`src/rtl/axilite_pkg.sv`:
```
// Shared AXI-Lite definitions: error flag bit positions, AxPROT bit
// positions and the response encodings used by the register-access logic.
package axilite_pkg;

  localparam int ERR_W        = 2;
  localparam int ERR_MISALIGN = 0;
  localparam int ERR_RANGE    = 1;

  localparam int PROT_W       = 3;
  localparam int PROT_PRIV    = 0;
  localparam int PROT_NONSEC  = 1;
  localparam int PROT_INSTR   = 2;

  typedef enum logic [1:0] {
    RESP_OKAY   = 2'b00,
    RESP_EXOKAY = 2'b01,
    RESP_SLVERR = 2'b10,
    RESP_DECERR = 2'b11
  } axi_resp_e;

endpackage

```
`src/rtl/axilite_addr_classify.sv`:
```
// Combinational address classifier: flags misaligned addresses and
// addresses outside [BASE_ADDR, BASE_ADDR + SPAN). The upper bound is
// formed one bit wider than the address so a window ending at the top of
// the address space does not wrap to zero.
module axilite_addr_classify
  import axilite_pkg::*;
#(
  parameter int                    ADDR_WIDTH = 32,
  parameter int                    DATA_BYTES = 4,
  parameter logic [ADDR_WIDTH-1:0] BASE_ADDR  = '0,
  parameter logic [ADDR_WIDTH-1:0] SPAN       = 'h1000
) (
  input  logic [ADDR_WIDTH-1:0] addr,
  output logic [ERR_W-1:0]      err
);

  localparam logic [ADDR_WIDTH-1:0] ALIGN_MASK = ADDR_WIDTH'(DATA_BYTES - 1);
  localparam logic [ADDR_WIDTH:0]   WIN_LO     = {1'b0, BASE_ADDR};
  localparam logic [ADDR_WIDTH:0]   WIN_HI     = WIN_LO + {1'b0, SPAN};

  logic [ADDR_WIDTH:0] addr_ext;

  // Alignment test on the low address bits, window test at extended width
  always_comb begin
    err               = '0;
    addr_ext          = {1'b0, addr};
    err[ERR_MISALIGN] = |(addr & ALIGN_MASK);
    err[ERR_RANGE]    = (addr_ext < WIN_LO) || (addr_ext >= WIN_HI);
  end

endmodule

```
`src/rtl/axilite_addr_queue.sv`:
```
// AXI-Lite address-channel receiver: accepts AR/AW addresses into a
// first-word-fall-through queue, classifying each one as it is captured.
// The head entry is held on registered outputs until the consumer pops it.
module axilite_addr_queue
  import axilite_pkg::*;
#(
  parameter int                    ADDR_WIDTH = 32,
  parameter int                    DEPTH      = 4,
  parameter int                    DATA_BYTES = 4,
  parameter logic [ADDR_WIDTH-1:0] BASE_ADDR  = '0,
  parameter logic [ADDR_WIDTH-1:0] SPAN       = 'h1000
) (
  input  logic                    clk,
  input  logic                    rst,
  input  logic [ADDR_WIDTH-1:0]   addr,
  input  logic [PROT_W-1:0]       prot,
  input  logic                    valid,
  output logic                    ready,
  output logic [ADDR_WIDTH-1:0]   held_addr,
  output logic [PROT_W-1:0]       held_prot,
  output logic [ERR_W-1:0]        addr_err,
  output logic                    addr_ready,
  input  logic                    deassert_addr,
  output logic [$clog2(DEPTH):0]  level
);

  localparam int PW = $clog2(DEPTH);
  localparam int LW = PW + 1;

  logic [ADDR_WIDTH-1:0] mem_addr [DEPTH];
  logic [PROT_W-1:0]     mem_prot [DEPTH];
  logic [ERR_W-1:0]      mem_err  [DEPTH];

  logic [PW-1:0]    wr_ptr;
  logic [PW-1:0]    rd_ptr;
  logic [PW-1:0]    rd_ptr_next;
  logic [LW-1:0]    level_next;
  logic [ERR_W-1:0] in_err;
  logic             push;
  logic             pop;
  logic             load_head;
  logic             head_from_input;

  axilite_addr_classify #(
    .ADDR_WIDTH (ADDR_WIDTH),
    .DATA_BYTES (DATA_BYTES),
    .BASE_ADDR  (BASE_ADDR),
    .SPAN       (SPAN)
  ) u_classify (
    .addr (addr),
    .err  (in_err)
  );

  // Handshake decode, next occupancy, and where the next head comes from
  always_comb begin
    push            = valid && ready;
    pop             = deassert_addr && addr_ready;
    rd_ptr_next     = pop ? rd_ptr + PW'(1) : rd_ptr;
    level_next      = level;
    if (push && !pop) level_next = level + LW'(1);
    if (pop && !push) level_next = level - LW'(1);
    load_head       = (level_next != '0) && (pop || (level == '0));
    head_from_input = (rd_ptr_next == wr_ptr);
  end

  // Queue storage; contents need no reset since occupancy gates every read
  always_ff @(posedge clk) begin
    if (push) begin
      mem_addr[wr_ptr] <= addr;
      mem_prot[wr_ptr] <= prot;
      mem_err[wr_ptr]  <= in_err;
    end
  end

  // Pointers, occupancy, registered handshake flags and head outputs
  always_ff @(posedge clk or posedge rst) begin
    if (rst) begin
      wr_ptr     <= '0;
      rd_ptr     <= '0;
      level      <= '0;
      ready      <= 1'b0;
      addr_ready <= 1'b0;
      held_addr  <= '0;
      held_prot  <= '0;
      addr_err   <= '0;
    end else begin
      if (push) wr_ptr <= wr_ptr + PW'(1);
      rd_ptr     <= rd_ptr_next;
      level      <= level_next;
      ready      <= (level_next < LW'(DEPTH));
      addr_ready <= (level_next != '0);
      if (load_head) begin
        if (head_from_input) begin
          held_addr <= addr;
          held_prot <= prot;
          addr_err  <= in_err;
        end else begin
          held_addr <= mem_addr[rd_ptr_next];
          held_prot <= mem_prot[rd_ptr_next];
          addr_err  <= mem_err[rd_ptr_next];
        end
      end
    end
  end

endmodule
```
`config.mk`:
```
export PLATFORM = ihp-sg13g2
export DESIGN_NAME = axilite_addr_queue
export DESIGN_NICKNAME = d
export VERILOG_FILES = /design/src/rtl/axilite_pkg.sv /design/src/rtl/axilite_addr_classify.sv /design/src/rtl/axilite_addr_queue.sv
export SDC_FILE = /design/constraint.sdc
export NUM_CORES = 1
export LEC_CHECK = 0
export BUFFER_PORTS_ARGS = -buffer_cell sg13g2_buf_1
export CAP_MARGIN = 10
export CELL_PAD_IN_SITES_DETAIL_PLACEMENT = 0
export CELL_PAD_IN_SITES_GLOBAL_PLACEMENT = 1
export CORE_AREA = 18 18 225 228
export CTS_CLUSTER_SIZE = 8
export DETAILED_ROUTE_END_ITERATION = 10
export DIE_AREA = 0 0 243 246
export PLACE_DENSITY = 0.85
export SLEW_MARGIN = 20
export SYNTH_ARGS = -nofsm -noshare
export SYNTH_HDL_FRONTEND = slang
export SYNTH_SLANG_ARGS = --single-unit
```
`constraint.sdc`:
```
create_clock -name clk -period 1.15 [get_ports clk]
set_clock_uncertainty 0.05 [all_clocks]
set_input_delay 0.115 -clock clk [delete_from_list [all_inputs] [get_ports clk]]
set_output_delay 0.115 -clock clk [all_outputs]
set_load 0.02 [all_outputs]
```
Word-level counts from Yosys, hierarchy flattened. Memory sizes are Yosys's and may differ from the RTL's. Index checks and enable logic that the tools add are counted.

Register bits: 46. Latch bits: 0. RAM bits: 148. ROM bits: 0. Input bits: 39. Output and inout port bits: 42. Logic and storage cells: 37. Memories kept: 3.

$add $sub $neg: 4. Multiply operators: 0. Div/mod/pow operators: 0. $lt $le $gt $ge: 2. Equal/unequal tests: 1. Shift operators: 0. Mux-type cells: 8. Bitwise gates (word level): 0. Reduce and logical (&&, ||, !) cells: 11.

Memory list: mem_addr (words 4, bits a word 32, read ports 1, clocked after Yosys merged registers in 0, wr ports 1, RTL line axilite_addr_queue.sv:30) `logic [ADDR_WIDTH-1:0] mem_addr [DEPTH];`; mem_prot (words 4, bits a word 3, read ports 1, clocked after Yosys merged registers in 0, wr ports 1, RTL line axilite_addr_queue.sv:31) `logic [PROT_W-1:0] mem_prot [DEPTH];`; mem_err (words 4, bits a word 2, read ports 1, clocked after Yosys merged registers in 0, wr ports 1, RTL line axilite_addr_queue.sv:32) `logic [ERR_W-1:0] mem_err [DEPTH];`.

Operators with widths (number): >= comparator 32 x 13 -> 1 bit (second input constant) (1); 2-to-1 mux 32 bit (1); 2-to-1 mux 3 bit (3); logical AND 1 bit (5); adder 2 x 1 -> 2 bit (second input constant) (2); 2-to-1 mux 2 bit (2); adder 3 x 1 -> 3 bit (second input constant) (1); zero test 3 bit (1); less-than comparator 3 bit (second input constant) (1); nonzero test 3 bit (1); subtractor 3 x 1 -> 3 bit (second input constant) (1); == test 2 bit (1); zero test 1 bit (2); 2-to-1 mux 1 bit (2); OR reduction 2 bit (1); logical OR 1 bit (1).

Longest topological paths before layout. Gate-level depths: netlist (run 1).

Depth in word-level cells: 7. Depth in mapped cells: 10. Depth with buffers taken out: 6.

By module. Synthesis (run 1) repeated with hierarchy kept, for this count alone.

Cell total of the unflattened synthesis: 827. Area, all modules: 19688.4 sq um.

By module, submodules not included: axilite_addr_queue (instances 1, cells an instance 819, area an instance 19583.2 sq um, sequential area each 9503.8 sq um); axilite_addr_classify (instances 1, cells an instance 8, area an instance 105.2 sq um, sequential area each 0.0 sq um).

Least setup slack after synthesis (run 1). No wires, ideal clock.

Kind: register -> register. From: register addr_ready. To: register held_addr[0]. Arrival time: 1.072 ns. Data required time: 0.972 ns. Setup slack: -0.100 ns. Cell stages (with the launch flop): 9. Period minus slack after synthesis: 1.250 ns. Path through: dfrbpq_1 and2_1 buf_4 xnor2_1 a221oi_1 buf_8 buf_16 nand3_1 a22oi_1.

RTL lines: from (decl) (RTL line axilite_addr_queue.sv:22) `output logic addr_ready,`; from (signal assigned) (RTL line axilite_addr_queue.sv:91) `addr_ready <= (level_next != '0);`; logical AND 1 bit (*) (RTL line axilite_addr_queue.sv:57) `pop = deassert_addr && addr_ready;`; 2-to-1 mux 2 bit (*) (RTL line axilite_addr_queue.sv:58) `rd_ptr_next = pop ? rd_ptr + PW'(1) : rd_ptr;`; via rd_ptr_next[0] (RTL line axilite_addr_queue.sv:36) `logic [PW-1:0] rd_ptr_next;`; memory read (4 x 32 bit) or == test 2 bit (tied branches); 2-to-1 mux 32 bit (*) (RTL line axilite_addr_queue.sv:93) `if (head_from_input) begin`; to (signal assigned) (RTL line axilite_addr_queue.sv:94) `held_addr <= addr;`; to (signal assigned) (RTL line axilite_addr_queue.sv:98) `held_addr <= mem_addr[rd_ptr_next];`; to (decl) (RTL line axilite_addr_queue.sv:19) `output logic [ADDR_WIDTH-1:0] held_addr,`.

Mark *: on every way through the listed nets, which the timed path passes. The rest lies on a longest branch. A chain may end at the register's enable or synchronous reset.

Final worst setup path (run 1).
From: register rd_ptr[1]. To: register held_addr[28].

Cells in the longest elaborated chain, start to end: 4.

Ends and longest elaborated chain: from (decl) (RTL line axilite_addr_queue.sv:35) `logic [PW-1:0] rd_ptr;`; from (signal assigned) (RTL line axilite_addr_queue.sv:88) `rd_ptr <= rd_ptr_next;`; adder 2 x 1 -> 2 bit (RTL line axilite_addr_queue.sv:58); 2-to-1 mux 2 bit (*) (RTL line axilite_addr_queue.sv:58); memory read (4 x 32 bit) or == test 2 bit (tied branches); 2-to-1 mux 32 bit (*) (RTL line axilite_addr_queue.sv:93).

Every way passes the cells marked *; elsewhere a longest branch is shown, timed or not.

==> impl_metrics.py, run 1 <==
metrics = {
    "global_route": {
        "grt_usage": 0.0873,
        "grt_pass1_wl_mm": 62.0,
        "grt-ovfl-total": 0,
        "grt_pass1_vias": 9294,
        "grt_max_degree": 17,
        "antenna_found_initial": 0,
    },
    "worst_hold_path": {
        "hold_class": "primary input to register",
        "worstHoldStart": "addr[1]",
        "worstHoldPathCells": 3,
    },
    "routing": {
        "remaining_drc_errors": 0,
        "drt_pre_antenna_iters": 4,
        "dr_wl_metal4_mm": 1.83,
        "wl_per_cell_um": 25.6,
        "vias": 9240,
        "wl_mm": 39.8,
        "ant_nets": 0,
        "drtIter0Drc": 483,
        "dr_wl_metal3_mm": 16.6,
        "wl_metal2_mm": 21.3,
        "via_per_inst": 5.95,
    },
    "setup_path": {
        "path_class": "register to register",
        "ff2ff_setup_slack_ps": -230,
        "end_kind": "register",
        "rr_worst_depth": 8,
        "cp-start-kind": "register",
        "worstReg2RegStart": "rd_ptr[1]",
        "arrival_ps": 1570,
        "crit_fanout": 7,
        "cp_data_required_time_ps": 1340,
        "crit_start": "rd_ptr[1]",
    },
    "placement": {
        "numPortBuffers": 80,
        "dpl.hpwl_mm": 29.7,
        "gp_congestion": 0.481,
        "place_area_sq_um": 21800,
        "placedCellCount": 1454,
    },
    "synthesis": {
        "synth-simple-area-share": 0.119,
        "synth.avg_cell_area_sq_um": 16.7,
        "seq_area_frac_synth": 0.511,
        "synthMuxAreaShare": 0.0722,
        "synth_cell_types": 28,
        "synth_area_leader_cell": "dfrbpq_1",
        "synthXorXnorAreaFrac": 0.00702,
        "syn-cell-area_sq_um": 18600,
        "synth.top_cells.by_area": "dfrbpq_1 (51%), mux2_1 (7.2%), o21ai_1 (5.7%)",
        "yosys_warnings": 1,
        "synth_cells": 1116,
        "synth_comb_area_leader": "compound AO/OA/AOI/OAI gates",
        "synth_top_area_frac": 0.511,
        "synth_compound_area_frac": 0.191,
        "synthFlopType": "dfrbpq_1",
        "ys_ff_latch": 194,
    },
    "timing": {
        "drv_slew": 0,
        "fmax_mhz": 723,
        "hold_viol_final": 0,
        "slew-limit-headroom": 0.884,
        "setup_viol": 55,
        "setup_slack_ps": -234,
        "fanout_violations": 1,
        "period_minus_slack_ps": 1380,
        "tns_ps": -6980,
        "rsz0062_at_grt": "true",
        "finalCritPeriodShare": 1.20,
        "tightest_slew_ps": 290,
        "hold_ws_ps": 22.0,
    },
    "power": {
        "p_per_area_nw_per_um2": 1410,
        "ir_worst_vdd_mv": 25.9,
        "p_leak_uw": 1.33,
    },
    "finish": {
        "nFillCells": 2239,
        "area_growth_pct": 32.6,
        "nets": 1591,
        "drive_above_1_share": 0.142,
        "final_core_util": 0.575,
        "antenna_cells": 0,
        "fin_cells": 1553,
        "postLayoutCellArea_sq_um": 24700,
    },
    "status": {
        "status": "finished, violations left",
        "violations": "fanout limit, setup timing",
    },
    "floorplanning": {
        "fp-row-count": 55,
        "die_height_um": 246,
        "tap_cells": 0,
        "core_area_sq_um": 42900,
        "initial_utilization": 0.433,
        "die-width_um": 243,
        "die_area_sq_um": 59800,
        "io_pins": 81,
    },
    "clocking": {
        "root_buffer": "buf_8",
        "cts_buffers": 49,
        "htreeDepth": 5,
        "cts_tree": "done",
        "clkSinkCount": 194,
        "clkTransAtPathRegs_ps": 30,
        "clkLatencyLatePin_ps": 380,
        "cts_buffer_depth": 3,
    },
    "job": {
        "drv_cap": 0,
    },
}
==> state kept, by name, summed over array words and instances, names as in the netlist <==
name        count
mem_addr      128
held_addr      32
mem_prot       12
mem_err         8
held_prot       3
level           3
addr_err        2
rd_ptr          2
wr_ptr          2
addr_ready      1
ready           1
==> cells in the final DEF, fill, tap and decap left out, types with 3 or more instances in the layout <==
cell type | netlist | layout
buf_4 | 6 | 27
nor3_1 | 78 | 76
dfrbpq_1 | 194 | 191
a22oi_1 | 72 | 72
nand2_1 | 79 | 72
buf_8 | 7 | 95
nor2b_1 | 35 | 35
a21oi_1 | 81 | 72
xnor2_1 | 7 | 7
a221oi_1 | 36 | 36
a21oi_2 | 0 | 9
tiehi | 1 | 148
buf_16 | 3 | 26
buf_1 | 73 | 190
dlygate4sd3_1 | 0 | 31
nand2_2 | 0 | 7
nand3_1 | 41 | 41
nor4_1 | 5 | 3
nor2_2 | 1 | 3
buf_2 | 35 | 43
nor2_1 | 14 | 12
mux2_1 | 74 | 74
dfrbpq_2 | 0 | 3
o21ai_1 | 117 | 117
a21o_1 | 36 | 36
inv_1 | 111 | 112
==> per-layer routing <==
metal | track usage | share of wire | up-vias
Metal1 | - | - | 4776
Metal2 | 0.218 | 0.54 | 4150
Metal3 | 0.136 | 0.42 | 309
Metal4 | 0.00222 | 0.046 | 5
Metal5 | 0 | 0.00090 | -
==> final timing paths <==
check,end
max,held_addr[28]
min,mem_err[1][0]
max reg2reg,held_addr[28]
min reg2reg,held_addr[25]
max in group asynchronous,wr_ptr[0]
min in group asynchronous,addr_err[0]
==> per-stage QoR <==
| stage | power (uW) | setup WS, ps |
|---|---|---|
| 2_1_floorplan | 22900 | -43.5 |
| 3_3_place_gp | 26800 | -156 |
| 3_5_place_dp | 27100 | -189 |
| 4_1_cts | 34300 | -169 |
| 5_1_grt | 36700 | -347 |
| 6_report | 34900 | -234 |
==> where the power goes <==
part	internal, uW	switching (uW)	total, uW
Clock	4140	2100	6240
Combinational	6910	6770	13700
Sequential	13800	1120	14900
Total	24900	9990	34900
==> cells in the mapped netlist (7+ instances only) <==
cell type  count
dfrbpq_1     194
o21ai_1      117
inv_1        111
a21oi_1       81
nand2_1       79
nor3_1        78
mux2_1        74
buf_1         73
a22oi_1       72
nand3_1       41
a21o_1        36
a221oi_1      36
buf_2         35
nor2b_1       35
nor2_1        14
buf_8          7
xnor2_1        7
==> kinds of logic (layout without fill, tap and decap cells) <==
| logic type | count (synthesis) | count (layout) |
|---|---|---|
| AO/OA/AOI/OAI | 342 | 342 |
| flip-flops | 194 | 194 |
| AND/OR/NAND/NOR | 261 | 261 |
| multiplexers | 74 | 74 |
| other | 1 | 148 |
| buffers and inverters | 235 | 525 |
| XOR/XNOR | 9 | 9 |
==> cell type report <==
class                      instances  area (sq um)  area share
clock buffer                      50          1510      0.0613
clock inverter                     2          10.9    0.000442
inverter                         111           606      0.0246
multi-input combinational        686          7370       0.299
sequential                       194          9510       0.386
tie                              148          1070      0.0436
timing repair buffer             362          4580       0.186
==> worst max-delay path: stages, from the launching register on <==
cell	delay (ps)
dfrbpq_2	220
xnor2_1	150
buf_2	120
nor3_2	40
a221oi_1	140
buf_4	200
buf_8	90
nand3_1	110
a22oi_1	110
==> timing repair <==
action	in CTS	in global routing
endpoints found under the setup margin	91	170
hold buffers	31	0
pin swaps	10	20
gates cloned	0	0
resized for setup	49	40
endpoints found under the hold margin	98	0
setup buffers	13	6
(Power assumes the default switching activity.)
==> inputs of run 2 (changes only) <==
--- a/config.mk
+++ b/config.mk
@@ -9,11 +9,13 @@
 export CAP_MARGIN = 10
 export CELL_PAD_IN_SITES_DETAIL_PLACEMENT = 0
 export CELL_PAD_IN_SITES_GLOBAL_PLACEMENT = 1
-export CORE_AREA = 18 18 225 228
+export CORE_AREA = 20 20 227 230
+export CTS_BUF_LIST = sg13g2_buf_16
 export CTS_CLUSTER_SIZE = 8
 export DETAILED_ROUTE_END_ITERATION = 10
-export DIE_AREA = 0 0 243 246
+export DIE_AREA = 0 0 247 250
 export PLACE_DENSITY = 0.85
+export SKIP_CTS_REPAIR_TIMING = 1
 export SLEW_MARGIN = 20
 export SYNTH_ARGS = -nofsm -noshare
 export SYNTH_HDL_FRONTEND = slang
==> run 2 against run 1 <==
The flow still finishes with violations (fanout limit, setup timing). Worst setup slack improved by 77 ps. Clock power rose by 38%. First-iteration DRC count rose by 25%. Critical path depth unchanged. Sequential share of layout area is 0.25 points lower. Hold slack better by 17 ps. Routed wire length grew 4.5%. Die area up 3.3%. Register-to-register slack gained 80 ps. Via count fell by 0.48%. Non-clock buffer count shrank 18. Largest cell class unchanged. Highest routed layer unchanged.
==> impl_metrics.py, run 2 (synthesized netlist as in run 1, its figures left out) <==
metrics = {
    "status": {
        "status": "finished, violations left",
        "violations": "fanout limit, setup timing",
    },
    "setup_path": {
        "ff2ff_setup_slack_ps": -160,
        "crit_path_top_delay_cell": "dfrbpq_2",
        "cp-start-kind": "register",
        "arrival_ps": 1410,
        "cp_data_required_time_ps": 1260,
        "worst-path-buf-inv": 3,
        "critPathTopFamily": "buffers and inverters",
        "end_kind": "register",
        "rr_worst_depth": 8,
        "crit_chain": "and2_2 -> xnor2_1 -> a221oi_1 -> buf_2 -> buf_8 -> buf_1 -> nand3_1 -> a22oi_1",
        "path_class": "register to register",
        "crit_cells": 8,
        "worstReg2RegStart": "addr_ready",
        "reg2reg_to": "held_addr[22]",
        "crit_fanout": 8,
        "critical_path.max_stage_delay_ps": 190,
    },
    "timing": {
        "slew-limit-headroom": 0.878,
        "setup_slack_ps": -157,
        "hold_viol_final": 0,
        "rsz0062_at_grt": "true",
        "drv_slew": 0,
        "fanout_violations": 1,
        "finalCritPeriodShare": 1.14,
        "tightest_slew_ps": 305,
        "period_minus_slack_ps": 1310,
        "fmax_mhz": 765,
        "setup_viol": 69,
    },
    "routing": {
        "wl_per_cell_um": 27.1,
        "drtIter0Drc": 604,
        "ant_nets": 0,
        "remaining_drc_errors": 0,
        "vias": 9196,
        "dr_wl_metal4_mm": 1.54,
        "dr_wl_metal3_mm": 17.9,
        "wl_mm": 41.6,
        "drt_pre_antenna_iters": 5,
        "wl_metal2_mm": 22.1,
        "via_per_inst": 5.99,
    },
    "finish": {
        "area_growth_pct": 33.5,
        "largest_register_ffs": 128,
        "top_register": "mem_addr",
        "top_regs": "mem_addr (128), held_addr (32), mem_prot (12)",
        "antenna_cells": 0,
        "nFillCells": 2139,
        "final_core_util": 0.589,
        "drive_above_1_share": 0.133,
        "nets": 1573,
        "final_common_cell": "buf_1",
        "mostFrequentLayoutCells": "buf_1 (199), dfrbpq_1 (189), tiehi (148)",
        "postLayoutCellArea_sq_um": 24800,
    },
    "floorplanning": {
        "fp-row-count": 54,
        "die_area_sq_um": 61800,
        "core_area_sq_um": 42100,
        "io_pins": 81,
        "die_height_um": 250,
        "tap_cells": 0,
        "initial_utilization": 0.441,
        "die-width_um": 247,
    },
    "placement": {
        "dpl.hpwl_mm": 30.9,
        "numPortBuffers": 80,
        "place_area_sq_um": 21900,
        "gp_congestion": 0.491,
    },
    "clocking": {
        "cts_tree": "done",
        "cts_buffer_depth": 3,
        "htreeDepth": 5,
        "clkSinkCount": 194,
        "cts_buffers": 49,
        "root_buffer": "buf_16",
        "clkTransAtPathRegs_ps": 20,
        "clkLatencyLatePin_ps": 290,
    },
    "global_route": {
        "antenna_found_initial": 0,
        "grt_pass1_vias": 9225,
        "grt_usage": 0.0871,
        "grt_busiest_layer": "Metal2",
        "use_metal4": 0.000927,
        "grt-ovfl-total": 0,
        "grt_max_degree": 17,
        "gr-usage-metal2": 0.220,
        "grt_pass1_wl_mm": 63.1,
        "use_metal3": 0.137,
    },
    "worst_hold_path": {
        "hold_class": "primary input to register",
        "worstHoldStart": "addr[11]",
        "worstHoldPathCells": 3,
        "hold_end": "mem_addr[0][11]",
    },
    "power": {
        "sw_frac_of_total": 0.281,
        "p_sw_uw": 10400,
        "p_per_area_nw_per_um2": 1490,
        "combPwrFrac": 0.360,
        "ir_worst_vdd_mv": 16.1,
        "p_leak_uw": 1.29,
        "power.internal_uw": 26500,
        "pwr-share-clk": 0.234,
        "seq_power_share": 0.407,
        "power_uw": 36900,
    },
    "job": {
        "drv_cap": 0,
    },
}
==> run 2: tightest hold or removal path, delay by kind of cell <==
| kind | cells | cell delay (ps) |
|---|---|---|
| AND/OR/NAND/NOR | 1 | 60 |
| AO/OA/AOI/OAI | 1 | 40 |
| buffers and inverters | 1 | 130 |
==> run 2: through the flow <==
step / hold WS (ps) / cells / setup slack (ps) / TNS, ps
after floorplan: 161 / 1263 / -43.5 / -1300
after global placement: 223 / 1454 / -163 / -7470
after detailed placement: 242 / 1456 / -228 / -10810
after CTS: -32.6 / 1507 / -263 / -9880
after global routing: 27.6 / 1534 / -253 / -12150
final: 39.2 / 1534 / -157 / -4520
==> run 2: worst max path at each step <==
stage | endpoint | start | slack, ps
after CTS | mem_addr[2][8] | ready | -260
after global placement | held_addr[12] | deassert_addr | -160
after detailed placement | held_addr[29] | deassert_addr | -230
final | held_addr[22] | addr_ready | -160
after global routing | held_addr[22] | addr_ready | -250
after floorplan | held_addr[1] | addr_ready | -40
==> run 2: layout make-up <==
class                   count  area, sq um  area share
repair buffers            344         4090       0.165
clock buffers              49         2220      0.0895
inverters                 111          606      0.0244
multi-input cells         686         7320       0.295
tie cells                 148         1070      0.0433
flip-flops and latches    194         9510       0.383
clock inverters             2         10.9    0.000438
==> run 2: power groups by stage <==
| stage | Sequential (uW) | Combinational [uW] | Clock [uW] |
|---|---|---|---|
| 6_report | 15000 | 13300 | 8620 |
| 2_1_floorplan | 15000 | 7870 | 0 |
| 3_5_place_dp | 15100 | 12400 | 0 |
| 3_3_place_gp | 15000 | 12000 | 0 |
| 4_1_cts | 15000 | 12500 | 8650 |
| 5_1_grt | 15300 | 14400 | 8930 |
==> run 2: layer usage <==
layer	vias up	part of all wire
Metal5	-	0.00082
Metal4	12	0.037
Metal3	282	0.43
Metal2	4177	0.53
Metal1	4725	-
==> inputs of run 3 (changes only) <==
--- a/config.mk
+++ b/config.mk
@@ -14,6 +14,8 @@
 export CTS_CLUSTER_SIZE = 8
 export DETAILED_ROUTE_END_ITERATION = 10
 export DIE_AREA = 0 0 247 250
+export GPL_TIMING_DRIVEN = 0
+export MAX_ROUTING_LAYER = Metal4
 export PLACE_DENSITY = 0.85
 export SKIP_CTS_REPAIR_TIMING = 1
 export SLEW_MARGIN = 20
==> run 3 against run 2 <==
Cell count shrank 1.3%. Largest power group is now combinational logic. Critical path type unchanged. Via count up 6.6%. Final area up 3.1%. Non-clock buffer count fell by 21. Die area is the same. The flow still finishes with violations (fanout limit, setup timing). Routed wire length is 22% higher. Worst setup slack lost 300 ps. First-iteration DRC count rose by 12%.
==> impl_metrics.py, run 3 (synthesized netlist as in run 1, its figures left out) <==
metrics = {
    "finish": {
        "postLayoutCellArea_sq_um": 25600,
        "fin_cells": 1514,
        "top_register": "mem_addr",
        "nets": 1552,
        "mostFrequentLayoutCells": "dfrbpq_1 (191), tiehi (148), buf_1 (139)",
        "nFillCells": 2040,
        "drive_above_1_share": 0.174,
        "largest_register_ffs": 128,
        "antenna_cells": 0,
        "seq_area_sq_um": 9510,
        "multiInputGateArea_sq_um": 7400,
        "top_regs": "mem_addr (128), held_addr (32), mem_prot (12)",
        "final_common_cell": "dfrbpq_1",
        "area_growth_pct": 37.6,
    },
    "setup_path": {
        "cp_data_required_time_ps": 1240,
        "crit_end": "held_addr[10]",
        "path_class": "register to register",
        "cp-start-kind": "register",
        "crit_start": "wr_ptr[1]",
        "ff2ff_setup_slack_ps": -450,
        "arrival_ps": 1690,
        "worstReg2RegStart": "wr_ptr[1]",
        "reg2reg_to": "held_addr[10]",
        "end_kind": "register",
        "rr_worst_depth": 10,
        "crit_fanout": 8,
    },
    "clocking": {
        "cts_tree": "done",
        "clkLatencyLatePin_ps": 290,
        "cts_buffer_depth": 3,
        "clkSinkCount": 194,
        "clkTransAtPathRegs_ps": 20,
        "htreeDepth": 5,
        "cts_buffers": 49,
        "root_buffer": "buf_16",
    },
    "job": {
        "drv_cap": 0,
    },
    "global_route": {
        "grt-ovfl-total": 0,
        "use_metal4": 0.00706,
        "use_metal3": 0.166,
        "grt_busiest_layer": "Metal2",
        "antenna_found_initial": 0,
        "gr-usage-metal2": 0.246,
        "grt_max_degree": 17,
        "grt_pass1_vias": 9558,
        "grt_usage": 0.142,
        "grt_pass1_wl_mm": 71.8,
    },
    "timing": {
        "hold_viol_final": 0,
        "period_minus_slack_ps": 1600,
        "hold_ws_ps": 2.01,
        "fanout_violations": 1,
        "tightest_slew_ps": 341,
        "finalCritPeriodShare": 1.39,
        "slew-limit-headroom": 0.864,
        "fmax_mhz": 624,
        "rsz0062_at_grt": "true",
        "setup_slack_ps": -454,
        "drv_slew": 0,
        "setup_viol": 82,
    },
    "routing": {
        "vias": 9802,
        "remaining_drc_errors": 0,
        "wl_mm": 50.9,
        "wl_per_cell_um": 33.6,
        "drtIter0Drc": 677,
        "via_per_inst": 6.47,
        "ant_nets": 0,
        "drt_pre_antenna_iters": 4,
    },
    "floorplanning": {
        "core_area_sq_um": 42100,
        "initial_utilization": 0.441,
        "die_area_sq_um": 61800,
        "io_pins": 81,
        "die-width_um": 247,
        "die_height_um": 250,
        "fp-row-count": 54,
        "tap_cells": 0,
    },
    "placement": {
        "gp_congestion": 0.607,
        "placedCellCount": 1421,
        "place_area_sq_um": 20800,
        "dpl.hpwl_mm": 36.2,
        "numPortBuffers": 58,
    },
    "worst_hold_path": {
        "hold_class": "primary input to register",
    },
    "power": {
        "p_per_area_nw_per_um2": 1550,
        "p_leak_uw": 1.28,
        "ir_worst_vdd_mv": 65.5,
    },
    "status": {
        "status": "finished, violations left",
        "violations": "fanout limit, setup timing",
    },
}
## run 3: changes by cell type in the layout (fill, tap and decap cells not counted), moves of 8 or more
| cell | change |
|---|---|
| a21oi_1 | -12 |
| dlygate4sd3_1 | -8 |
| buf_16 | +26 |
| buf_4 | +13 |
| a21oi_2 | +12 |
| buf_8 | -13 |
| buf_1 | -60 |
| buf_2 | +21 |
## run 3: final cells by class
class | count | share of cell area
clock inverter | 3 | 0.000638
timing repair buffer | 210 | 0.126
multi-input combinational | 686 | 0.289
tie | 148 | 0.0420
clock buffer | 49 | 0.0868
inverter | 111 | 0.0237
sequential | 194 | 0.371
buffer | 113 | 0.0602
## run 3: worst min path at each step
stage,from,endpoint,cells after the start
after global routing,addr[6],mem_addr[2][6],3
after detailed placement,mem_err[3][0],mem_err[3][0],2
after CTS,addr[8],mem_addr[2][8],3
after global placement,mem_err[3][1],mem_err[3][1],2
final,addr[7],mem_addr[2][7],3
after floorplan,addr[11],mem_addr[0][11],2
## run 3: metal layers
layer | up-vias | routed length [um] | part of all wire
Metal5 | - | 0 | 0
Metal4 | 0 | 4050 | 0.080
Metal2 | 4551 | 24500 | 0.48
Metal3 | 554 | 22300 | 0.44
Metal1 | 4697 | - | -
## run 3: report_power, final
group / internal (uW) / switching [uW]
combinational: 7900 / 7990
sequential: 13800 / 1180
clock: 6180 / 2510
## run 3: per-stage QoR
step | TNS [ps] | power (uW) | worst slack [ps] | util
2_1_floorplan | -1300 | 22900 | -43.5 | -
3_3_place_gp | -22620 | 26100 | -298 | 0.477
3_5_place_dp | -80100 | 27100 | -1140 | 0.495
4_1_cts | -82020 | 35900 | -1130 | 0.548
5_1_grt | -19230 | 41200 | -507 | 0.608
6_report | -14380 | 39600 | -454 | 0.608
## run 3: worst max-delay path, cell delays in order, from the launching register on
cell and delay (ps):
dfrbpq_1 180, buf_8 80, xnor2_1 150, and2_1 130
a221oi_1 240, buf_8 150, buf_16 80, buf_1 90
buf_8 70, nand3_1 100, a22oi_1 140
